<file path="src/rtl/mpi_noc_pkg.sv">
// Shared NoC flit definitions used by the packet buffer and the MPI endpoint.
package mpi_noc_pkg;

    localparam int NOC_FLIT_WIDTH_DEFAULT = 32;

    // One stored flit: payload plus its end-of-packet marker.
    typedef struct packed {
        logic                              last;
        logic [NOC_FLIT_WIDTH_DEFAULT-1:0] data;
    } flit_t;

endpackage

</file>
<file path="src/rtl/mpi_noc_buffer_ram.sv">
// Flit storage: one synchronous write port, one asynchronous read port.
// Contents are not reset; validity is tracked by the pointers in the top.
module mpi_noc_buffer_ram #(
    parameter int W     = 32,
    parameter int DEPTH = 16
) (
    input  logic                     clk,
    input  logic                     we,
    input  logic [$clog2(DEPTH)-1:0] waddr,
    input  logic [W:0]               wdata,
    input  logic [$clog2(DEPTH)-1:0] raddr,
    output logic [W:0]               rdata
);

    logic [W:0] mem [DEPTH];

    // Write the accepted flit (bit W is the last marker).
    always_ff @(posedge clk) begin
        if (we) begin
            mem[waddr] <= wdata;
        end
    end

    assign rdata = mem[raddr];

endmodule

</file>
<file path="src/rtl/mpi_noc_packet_buffer.sv">
// Store-and-forward packet buffer between a NoC router port and the MPI
// endpoint. A packet is released only after its last flit is stored, unless
// the buffer fills with no complete packet inside, in which case it falls
// back to cut-through so an over-long packet cannot deadlock the link.
//
// Handshake: a transfer happens on a rising clk edge when valid and ready
// are both high; valid never waits for ready, ready never depends on valid,
// and once valid is up the payload holds until the transfer.
module mpi_noc_packet_buffer
    import mpi_noc_pkg::*;
#(
    parameter int NOC_FLIT_WIDTH = NOC_FLIT_WIDTH_DEFAULT,
    parameter int DEPTH          = 16
) (
    input  logic                       clk,
    input  logic                       rst,
    input  logic [NOC_FLIT_WIDTH-1:0]  in_flit,
    input  logic                       in_last,
    input  logic                       in_valid,
    output logic                       in_ready,
    output logic [NOC_FLIT_WIDTH-1:0]  out_flit,
    output logic                       out_last,
    output logic                       out_valid,
    input  logic                       out_ready,
    output logic [$clog2(DEPTH+1)-1:0] packet_count,
    output logic                       cut_through
);

    localparam int AW = $clog2(DEPTH);
    localparam int PW = AW + 1;
    localparam int CW = $clog2(DEPTH + 1);

    logic [PW-1:0]           wr_ptr_q, wr_ptr_d;
    logic [PW-1:0]           rd_ptr_q, rd_ptr_d;
    logic [CW-1:0]           cnt_q, cnt_d;
    logic                    ct_q, ct_d;
    logic                    empty, full, write, read;
    logic [NOC_FLIT_WIDTH:0] rd_word;

    mpi_noc_buffer_ram #(
        .W     (NOC_FLIT_WIDTH),
        .DEPTH (DEPTH)
    ) u_ram (
        .clk   (clk),
        .we    (write),
        .waddr (wr_ptr_q[AW-1:0]),
        .wdata ({in_last, in_flit}),
        .raddr (rd_ptr_q[AW-1:0]),
        .rdata (rd_word)
    );

    // Occupancy, handshakes and the gated output flit.
    always_comb begin
        empty     = (wr_ptr_q == rd_ptr_q);
        full      = (wr_ptr_q[AW] != rd_ptr_q[AW]) &&
                    (wr_ptr_q[AW-1:0] == rd_ptr_q[AW-1:0]);
        in_ready  = !full;
        out_valid = !empty && ((cnt_q != '0) || ct_q);
        write     = in_valid && in_ready;
        read      = out_valid && out_ready;
        out_flit  = out_valid ? rd_word[NOC_FLIT_WIDTH-1:0] : '0;
        out_last  = out_valid ? rd_word[NOC_FLIT_WIDTH] : 1'b0;
    end

    // Next pointers, packet count and cut-through flag.
    always_comb begin
        wr_ptr_d = wr_ptr_q;
        rd_ptr_d = rd_ptr_q;
        cnt_d    = cnt_q;
        ct_d     = ct_q;
        if (write) begin
            wr_ptr_d = wr_ptr_q + PW'(1);
        end
        if (read) begin
            rd_ptr_d = rd_ptr_q + PW'(1);
        end
        if ((write && in_last) && !(read && out_last)) begin
            cnt_d = cnt_q + CW'(1);
        end else if (!(write && in_last) && (read && out_last)) begin
            cnt_d = cnt_q - CW'(1);
        end
        // A full buffer with no complete packet can only drain by streaming.
        if (full && (cnt_q == '0)) begin
            ct_d = 1'b1;
        end
        // Leaving cut-through takes priority over entering it.
        if (read && out_last) begin
            ct_d = 1'b0;
        end
    end

    // State registers; reset drops any stored or partial packet.
    always_ff @(posedge clk or posedge rst) begin
        if (rst) begin
            wr_ptr_q <= '0;
            rd_ptr_q <= '0;
            cnt_q    <= '0;
            ct_q     <= 1'b0;
        end else begin
            wr_ptr_q <= wr_ptr_d;
            rd_ptr_q <= rd_ptr_d;
            cnt_q    <= cnt_d;
            ct_q     <= ct_d;
        end
    end

    assign packet_count = cnt_q;
    assign cut_through  = ct_q;

endmodule

</file>
<file path="config.mk">
export PLATFORM = ihp-sg13g2
export DESIGN_NAME = mpi_noc_packet_buffer
export DESIGN_NICKNAME = d
export VERILOG_FILES = /design/src/rtl/mpi_noc_pkg.sv /design/src/rtl/mpi_noc_buffer_ram.sv /design/src/rtl/mpi_noc_packet_buffer.sv
export SDC_FILE = /design/constraint.sdc
export NUM_CORES = 1
export LEC_CHECK = 0
export BUFFER_PORTS_ARGS = -buffer_cell sg13g2_buf_2
export CORE_ASPECT_RATIO = 1.5
export CORE_MARGIN = 24
export CORE_UTILIZATION = 50
export CTS_CLUSTER_SIZE = 6
export DETAILED_ROUTE_END_ITERATION = 16
export PLACE_DENSITY = 0.69
export SLEW_MARGIN = 20
export SYNTH_ARGS = -nofsm -noshare
export SYNTH_HDL_FRONTEND = slang
export SYNTH_SLANG_ARGS = --single-unit
</file>
<file path="constraint.sdc">
create_clock -name clk -period 2.48 [get_ports clk]
set_clock_uncertainty 0.2 [all_clocks]
set_input_delay 0.496 -clock clk [delete_from_list [all_inputs] [get_ports clk]]
set_output_delay 0.496 -clock clk [all_outputs]
set_load 0.005 [all_outputs]
</file>
==> out/results.ini, run 1 <==
[outcome]
status = finished with violations
violations = fanout limit

[critical_path]
criticalPathCategory = reg2out
r2r-end = u_ram.mem[2][12]
crit_arrival_ns = 1.63
crit_family = multiplexers
endpoint = out_flit[22]
cp_num_cells = 7
slowest_stage = mux4_1
reg2reg_slack_ns = 0.28
crit_start = rd_ptr_q[0]
crit_required_ns = 1.78
reg2reg_from = rd_ptr_q[2]
cpPeakStageDelay_ns = 0.27
critPathLaunchType = register
critPathMaxFanout = 8
cp-end-kind = output port
cp_cell_sequence = buf_8 -> buf_8 -> buf_1 -> mux4_1 -> mux4_1 -> and2_1 -> buf_2
rr_worst_depth = 7
cp_num_buf_inv = 4

[layout]
drive_above_1_share = 0.1310
areaGrowthSynthToFinish_pct = 18.84
diodes = 0
nNetsFinal = 2354

[timing]
hold_viol_final = 0
fin_crit_sh = 0.9378
setup_violations = 0
tns_ns = 0
hold_slack_ns = 0.08852
rsz0062_at_grt = yes
drv_fanout = 1
slew_headroom = 0.7885
fmax_mhz = 429.9
slew_violations = 0
tightestPinTransition_ns = 0.5304
fin_crit_ns = 2.326

[power_and_ir_drop]
p_total_mw = 39.33
vdd_drop_max_mv = 5.302
powerDensity_nw_per_um2 = 704.8
power.leakage_nw = 2753

[floorplanning]
die_h_microns = 423.3
die_w_microns = 298.2
core_sq_um = 92640
start_util = 0.5068
fp.dieArea_sq_um = 126200
rows = 98
tap_cells = 0
io_pins = 78

[synth]
yosys_warnings = 1
synth_compound_area_frac = 0.001391
syn-instance-count = 1556
ys_seq_area_frac = 0.5677
synth_comb_area_leader = multiplexers
synth_simple_gate_area_frac = 0.01820
synth_cell_type_count = 32
synth_ff_type = dfrbpq_1
postSynthAreaPerCell_sq_um = 30.17
yosys.area.top_type = dfrbpq_1
synth.area.mux_share = 0.3387
ys_ff_latch = 544
syn_area_sq_um = 46950
ys_top_cells_by_area = dfrbpq_1 57%, mux2_1 21%, mux4_1 13%
synth_xor_area_frac = 0.006184
synth_commonest_cells = 544 x dfrbpq_1, 534 x mux2_1, 163 x mux4_1, 99 x buf_1, 43 x buf_8
yosysMostFrequentCell = dfrbpq_1
netlist.area_leader.share = 0.5677

[global_route]
grtUsageTotal = 0.08627
grt_pass1_vias = 15650
antenna_found_initial = 0
grt_max_degree = 17
grt_first_pass_wirelength_mm = 124.5
gr-total-overflow = 0

[cts]
clkTransAtPathRegs_ns = 0.02
cts.sinks = 544
root_buffer = buf_16
cts-htree-levels = 4
cts_made_buffers = 108
clk_latency_ns = 0.34
tritoncts = built
cts.path.max_buffers = 3

[routing]
via_count = 14210
routed_via_density = 6.123
wl_per_cell_microns = 35.74
drtIter0Drc = 623
routed_wl_mm = 82.96
antenna_left = 0
drc = 0
dr.pass1.iters = 6

[placement]
gp_congestion = 0.4852
dp_hpwl_mm = 61.34
portBuffers = 77

[flow_run]
drv_cap = 0

[worst_hold_path]
hp-class = reg2reg

where the power goes:
part | switching (mW) | internal (mW)
Clock | 2.91 | 6.60
Combinational | 3.76 | 6.79
Sequential | 1.57 | 17.7
Total | 8.23 | 31.1
worst min path at each step:
stage	cells past startpoint	startpoint	end	slack, ns
after detailed placement	1	wr_ptr_q[4]	wr_ptr_q[4]	0.08
after global routing	2	in_flit[6]	u_ram.mem[7][6]	0.07
after CTS	1	rd_ptr_q[4]	rd_ptr_q[4]	0.09
final	1	rd_ptr_q[4]	rd_ptr_q[4]	0.09
after global placement	1	rd_ptr_q[4]	rd_ptr_q[4]	0.08
after floorplan	1	rd_ptr_q[4]	rd_ptr_q[4]	0.07
worst register-to-register path: cells and delay by family, from the launching register on:
family	cells	stage delay, ns
DFF	1	0.27
buffers and inverters	1	0.30
xor gates and xnor gates	1	0.18
muxes	1	0.19
and+or+nand+nor	4	0.94
state kept, by name, indices dropped and copies added (netlist names):
signal and cells:
u_ram.mem 528, packet_count 5, rd_ptr_q 5, wr_ptr_q 5, cut_through 1
stage by stage:
step,setup WS [ns],instance area (sq um),instances,utilization
floorplan,0.5105,50770,2083,-
global placement,0.2692,50490,2206,0.5450
detailed placement,0.2127,50490,2206,0.5450
CTS,-0.0008912,55690,2320,0.6011
global route,-0.001088,55790,2321,0.6023
finish,0.1541,55790,2321,0.6023
timing repair:
action / 4_1_cts / 5_1_grt
resized for setup: 18 / 22
endpoints found under the setup margin: 29 / 32
hold buffers: 0 / 0
pin swaps: 1 / 2
cloned: 0 / 0
setup buffers: 0 / 1
metal layers:
layer	up-vias	routed length [microns]	GRT usage
Metal2	6733	48730	0.2306
Metal4	4	779	0.0001354
Metal1	7331	-	-
Metal5	-	8	0
Metal3	143	33440	0.1253
cells in the final DEF, fill, tap and decap left out, types with 4 or more instances in the layout:
| cell | instances |
|---|---|
| and2_1 | 33 |
| buf_1 | 141 |
| buf_16 | 113 |
| buf_2 | 135 |
| buf_4 | 19 |
| buf_8 | 21 |
| dfrbpq_1 | 542 |
| inv_1 | 6 |
| mux2_1 | 534 |
| mux4_1 | 163 |
| nand2_1 | 11 |
| nand2_2 | 4 |
| nand2b_1 | 5 |
| nand3_1 | 4 |
| nand4_1 | 5 |
| nor2_1 | 7 |
| nor2b_1 | 4 |
| tiehi | 528 |
| xnor2_1 | 15 |
| xor2_1 | 5 |
layout make-up:
class	count	area [sq um]
Clock buffer	113	5126
Clock inverter	1	7.258
Fill cell	4298	36850
Inverter	7	39.92
Multi-Input combinational cell	812	17120
Sequential cell	544	26650
Tie cell	528	3832
Timing Repair Buffer	316	3019
kinds of logic (layout without fill, tap and decap cells):
family,count (synthesis),after routing
and+or+nand+nor,89,89
AOI/OAI and AO/OA,6,6
other,1,528
muxes,697,697
DFF,544,544
xor gates and xnor gates,20,20
buffers and inverters,199,437
(Power assumes the default switching activity.)
==> run 2: changes to the inputs <==
- SETUP_SLACK_MARGIN: unset -> 0.2
==> out/results.ini, run 2 (synthesis gave the netlist of run 1 again) <==
[timing]
fin_crit_ns = 2.234  ; was 2.326 ns
slew_violations = 0  ; unchanged
fin_crit_sh = 0.9007  ; was 0.9378
hold_viol_final = 0  ; unchanged
tightestPinTransition_ns = 0.4737  ; was 0.5304 ns
rsz0062_at_grt = yes  ; unchanged
setup_violations = 0  ; unchanged
tns_ns = 0  ; unchanged
drv_fanout = 1  ; unchanged
slew_headroom = 0.8111  ; was 0.7885
fmax_mhz = 447.7  ; was 429.9 MHz

[routing]
drc = 0  ; unchanged
dr.pass1.iters = 4  ; was 6
routed_via_density = 6.112  ; was 6.123
routed_wl_mm = 83.95  ; was 82.96 mm
via_count = 14350  ; was 14210
antenna_left = 0  ; unchanged
drtIter0Drc = 577  ; was 623
wl_per_cell_microns = 35.75  ; was 35.74 microns

[critical_path]
critPathMaxFanout = 6  ; was 8
rr_worst_depth = 10  ; was 7
cp-end-kind = output port  ; unchanged
reg2reg_from = rd_ptr_q[0]  ; was rd_ptr_q[2]
reg2reg_slack_ns = 0.32  ; was 0.28 ns
r2r-end = u_ram.mem[8][22]  ; was u_ram.mem[2][12]
criticalPathCategory = reg2out  ; unchanged
crit_required_ns = 1.78  ; about the same
critPathLaunchType = register  ; unchanged
endpoint = out_last  ; was out_flit[22]
crit_arrival_ns = 1.54  ; was 1.63 ns
crit_start = rd_ptr_q[0]  ; unchanged

[layout]
areaGrowthSynthToFinish_pct = 21.07  ; was 18.84%
final_common_cell = dfrbpq_1  ; unchanged
final_util = 0.6136  ; was 0.6023
final_cells = 2348  ; was 2321
diodes = 0  ; unchanged
design_area_sq_um = 56840  ; was 55790 sq um
regMostFlops = u_ram.mem  ; unchanged
largest_reg_flops = 528  ; unchanged
nNetsFinal = 2381  ; was 2354
final_cell_mix = 542 x dfrbpq_1, 534 x mux2_1, 528 x tiehi, 163 x mux4_1, 137 x buf_2  ; was 542 x dfrbpq_1, 534 x mux2_1, 528 x tiehi, 163 x mux4_1, 141 x buf_1
fill_cells = 4207  ; was 4298
drive_above_1_share = 0.1474  ; was 0.1310

[flow_run]
drv_cap = 0  ; unchanged

[cts]
cts.path.max_buffers = 3  ; unchanged
cts-htree-levels = 4  ; unchanged
clkTransAtPathRegs_ns = 0.02  ; about the same
cts.sinks = 544  ; unchanged
clk_latency_ns = 0.34  ; about the same
root_buffer = buf_16  ; unchanged
tritoncts = built  ; unchanged
cts_made_buffers = 108  ; unchanged
ctsHoldBuffers = 0  ; unchanged

[global_route]
gr-total-overflow = 0  ; unchanged
grt_pass1_vias = 15730  ; was 15650
grt_max_degree = 17  ; unchanged
grt_first_pass_wirelength_mm = 125.1  ; was 124.5 mm
grtUsageTotal = 0.08669  ; was 0.08627
antenna_found_initial = 0  ; unchanged

[floorplanning]
rows = 98  ; unchanged
fp.dieArea_sq_um = 126200  ; unchanged
io_pins = 78  ; unchanged
core_sq_um = 92640  ; unchanged
die_w_microns = 298.2  ; unchanged
die_h_microns = 423.3  ; unchanged
start_util = 0.5068  ; unchanged
tap_cells = 0  ; unchanged

[power_and_ir_drop]
switching_share = 0.2094  ; about the same
p_total_mw = 40.06  ; was 39.33 mW
power_frac_comb = 0.281  ; was 0.268
power_frac_clock = 0.237  ; was 0.242
powerDensity_nw_per_um2 = 704.8  ; about the same
power.leakage_nw = 2722  ; was 2753 nW
power_switching_mw = 8.388  ; was 8.234 mW
internal-power_mw = 31.67  ; was 31.09 mW
vdd_drop_max_mv = 5.495  ; was 5.302 mV
seq_power_share = 0.481  ; was 0.490

[outcome]
violations = fanout limit  ; unchanged
status = finished with violations  ; unchanged

[placement]
dp_hpwl_mm = 61.34  ; unchanged
dp_cells = 2206  ; unchanged
gp_congestion = 0.4852  ; unchanged
portBuffers = 77  ; unchanged
place_area_sq_um = 50490  ; unchanged

[worst_hold_path]
hp-class = reg2reg  ; unchanged

==> run 2: how the worst min path moves through the flow <==
stage	cells past startpoint	slack, ns	to	from
floorplan	1	0.07	rd_ptr_q[4]	rd_ptr_q[4]
global placement	1	0.08	rd_ptr_q[4]	rd_ptr_q[4]
detailed placement	1	0.08	wr_ptr_q[4]	wr_ptr_q[4]
CTS	1	0.09	rd_ptr_q[4]	rd_ptr_q[4]
global route	2	0.07	u_ram.mem[7][6]	in_flit[6]
finish	1	0.09	wr_ptr_q[4]	wr_ptr_q[4]
==> run 2: layer usage <==
layer | share of wire | global-route usage | routed length (microns)
Metal2 | 0.59 | 0.2319 | 49720
Metal3 | 0.40 | 0.1253 | 33300
Metal4 | 0.011 | 0.0007110 | 931
Metal5 | 0 | 0 | 0
==> run 2: what timing repair did <==
action                                  CTS  global route
endpoints found under the setup margin   36           279
pin swaps                                 4            11
setup buffers                            12            16
gates resized for setup                  88            41
==> run 2: power by group through the flow <==
stage	combinational [mW]	sequential [mW]	clock [mW]
3_3_place_gp	10.4	19.2	0
6_report	11.3	19.3	9.51
5_1_grt	12.1	19.6	9.89
4_1_cts	11.1	19.3	9.56
2_1_floorplan	8.50	18.6	0
3_5_place_dp	10.5	19.4	0
==> run 2: final cells by class <==
type	count	area (sq um)	area share
Tie cell	528	3832	0.06742
Timing Repair Buffer	343	4041	0.07109
Multi-Input combinational cell	812	17140	0.3015
Sequential cell	544	26650	0.4689
Clock buffer	113	5126	0.09018
Inverter	7	43.55	0.0007661
Clock inverter	1	7.258	0.0001277
==> run 2: worst max-delay path, stage by stage, from the launching register on <==
cell and delay (ns):
dfrbpq_2 0.21, buf_8 0.11, buf_16 0.08, mux4_1 0.20
nand2b_1 0.10, nand4_1 0.18, a221oi_1 0.18, buf_2 0.13
==> run 2: through the flow <==
stage                     hold slack (ns)  worst slack [ns]
after detailed placement          0.08368            0.2127
after floorplan                   0.06812            0.5105
after global routing              0.07075            0.1196
final                             0.09020            0.2462
after global placement            0.07954            0.2692
after CTS                         0.09189            0.1607
==> run 3: changes to the inputs <==
- PLACE_DENSITY: 0.69 -> 0.75
==> out/results.ini, run 3 (synthesis gave the netlist of run 1 again) <==
[critical_path]
slowest_stage = mux4_1  ; was dfrbpq_2
cp-end-kind = output port  ; unchanged
crit_family = buffers and inverters  ; unchanged
criticalPathCategory = reg2out  ; unchanged
critPathLaunchType = register  ; unchanged
crit_required_ns = 1.78  ; about the same
crit_arrival_ns = 1.58  ; was 1.54 ns
critPathMaxFanout = 8  ; was 6
cpPeakStageDelay_ns = 0.23  ; was 0.21 ns
cp_cell_sequence = buf_8 -> buf_1 -> buf_8 -> buf_16 -> mux4_1 -> mux4_1 -> and2_1 -> buf_2  ; was buf_8 -> buf_16 -> mux4_1 -> nand2b_1 -> nand4_1 -> a221oi_1 -> buf_2
cp_num_buf_inv = 5  ; was 3

[layout]
seq_area_sq_um = 26660  ; was 26650 sq um
nNetsFinal = 2379  ; was 2381
final_common_cell = dfrbpq_1  ; unchanged
final_cell_mix = 541 x dfrbpq_1, 534 x mux2_1, 528 x tiehi, 163 x mux4_1, 151 x buf_1  ; was 542 x dfrbpq_1, 534 x mux2_1, 528 x tiehi, 163 x mux4_1, 137 x buf_2
areaGrowthSynthToFinish_pct = 20.63  ; was 21.07%
multi_input_area_sq_um = 17130  ; was 17140 sq um
diodes = 0  ; unchanged
fill_cells = 4160  ; was 4207
final_cells = 2346  ; was 2348
largest_reg_flops = 528  ; unchanged
drive_above_1_share = 0.1381  ; was 0.1474
regMostFlops = u_ram.mem  ; unchanged

[cts]
cts-htree-levels = 4  ; unchanged
cts.path.max_buffers = 3  ; unchanged
clk_latency_ns = 0.33  ; was 0.34 ns
tritoncts = built  ; unchanged
cts_made_buffers = 108  ; unchanged
ctsHoldBuffers = 0  ; unchanged
clkTransAtPathRegs_ns = 0.02  ; about the same
root_buffer = buf_16  ; unchanged
cts.sinks = 544  ; unchanged

[routing]
antenna_left = 0  ; unchanged
dr.pass1.iters = 4  ; unchanged
via_count = 14500  ; was 14350
routed_via_density = 6.181  ; was 6.112
drtIter0Drc = 708  ; was 577
drc = 0  ; unchanged
wl_per_cell_microns = 36.30  ; was 35.75 microns
routed_wl_mm = 85.16  ; was 83.95 mm

[timing]
fin_crit_ns = 2.274  ; was 2.234 ns
rsz0062_at_grt = yes  ; unchanged
slew_headroom = 0.8454  ; was 0.8111
tns_ns = 0  ; unchanged
slew_violations = 0  ; unchanged
hold_viol_final = 0  ; unchanged
hold_slack_ns = 0.09751  ; was 0.09020 ns
tightestPinTransition_ns = 0.3876  ; was 0.4737 ns
fmax_mhz = 439.7  ; was 447.7 MHz
fin_crit_sh = 0.9170  ; was 0.9007
setup_violations = 0  ; unchanged
drv_fanout = 1  ; unchanged

[floorplanning]
rows = 98  ; unchanged
tap_cells = 0  ; unchanged
die_w_microns = 298.2  ; unchanged
fp.dieArea_sq_um = 126200  ; unchanged
start_util = 0.5068  ; unchanged
die_h_microns = 423.3  ; unchanged
core_sq_um = 92640  ; unchanged
io_pins = 78  ; unchanged

[outcome]
violations = fanout limit  ; unchanged
status = finished with violations  ; unchanged

[flow_run]
drv_cap = 0  ; unchanged

[placement]
gp_congestion = 0.4891  ; was 0.4852
dp_hpwl_mm = 61.63  ; was 61.34 mm
portBuffers = 77  ; unchanged
dp_cells = 2203  ; was 2206

[power_and_ir_drop]
seq_power_share = 0.481  ; about the same
power.leakage_nw = 2741  ; was 2722 nW
power_frac_comb = 0.282  ; was 0.281
switching_share = 0.2101  ; was 0.2094
vdd_drop_max_mv = 11.33  ; was 5.495 mV
powerDensity_nw_per_um2 = 708.0  ; was 704.8 nW/um^2
internal-power_mw = 31.67  ; about the same
power_frac_clock = 0.237  ; about the same
power_switching_mw = 8.426  ; was 8.388 mW

[global_route]
grt_pass1_vias = 15610  ; was 15730
grt_util_metal2 = 0.2284  ; was 0.2319
grt.busiest_layer = Metal2  ; unchanged
gr-total-overflow = 0  ; unchanged
grtUsageTotal = 0.08751  ; was 0.08669
antenna_found_initial = 0  ; unchanged
grt_first_pass_wirelength_mm = 125.7  ; was 125.1 mm
grt_max_degree = 17  ; unchanged
gr-usage-metal3 = 0.1310  ; was 0.1253
use_metal4 = 0.0006771  ; was 0.0007110

[worst_hold_path]
hp-class = reg2reg  ; unchanged

run 3: changes by cell type in the layout (fill, tap and decap cells not counted), sizes merged:
cell,previous run,this run
buf,456,454
run 3: timing repair:
action	CTS	global route
setup buffers	12	17
pin swaps	6	10
gates cloned	0	0
setup endpoints to repair	34	111
resized for setup	80	49
run 3: power groups by stage:
| stage | Sequential [mW] | Combinational (mW) | Clock, mW |
|---|---|---|---|
| floorplan | 18.6 | 8.50 | 0 |
| global placement | 19.2 | 10.4 | 0 |
| detailed placement | 19.4 | 10.5 | 0 |
| CTS | 19.3 | 11.0 | 9.53 |
| global route | 19.6 | 12.1 | 9.86 |
| finish | 19.3 | 11.3 | 9.49 |
run 3: per-layer routing:
metal / part of all wire / up-vias / wire length [microns]
Metal5: 0 / - / 0
Metal4: 0.014 / 0 / 1208
Metal3: 0.42 / 171 / 35620
Metal2: 0.57 / 6924 / 48340
Metal1: - / 7406 / -
run 3: final cells by class:
type / instances / share of cell area
tie: 528 / 0.06766
sequential: 544 / 0.4707
inverter: 7 / 0.0007689
multi-input combinational: 812 / 0.3025
clock buffer: 113 / 0.09051
clock inverter: 1 / 0.0001282
timing repair buffer: 341 / 0.06779
run 3: worst paths after layout:
kind | endpoint | slack (ns) | startpoint | depth (start not counted)
worst max-delay path | out_flit[22] | 0.21 | rd_ptr_q[0] | 8
worst min-delay path | wr_ptr_q[4] | 0.1 | wr_ptr_q[4] | 1
worst max register to register | u_ram.mem[15][25] | 0.26 | rd_ptr_q[0] | 11
worst min register to register | wr_ptr_q[4] | 0.1 | wr_ptr_q[4] | 1
max in group asynchronous | packet_count[3] | 1.48 | rst | 3
min in group asynchronous | wr_ptr_q[4] | 0.36 | rst | 2
run 3: through the flow:
stage	utilization	cell area [sq um]	worst slack (ns)	power [mW]
after floorplan	-	50770	0.5105	27.14
after global placement	0.5433	50330	0.3368	29.58
after detailed placement	0.5433	50330	0.3095	29.87
after CTS	0.6042	55970	0.1292	39.79
after global routing	0.6113	56630	0.06315	41.58
final	0.6113	56630	0.2058	40.10
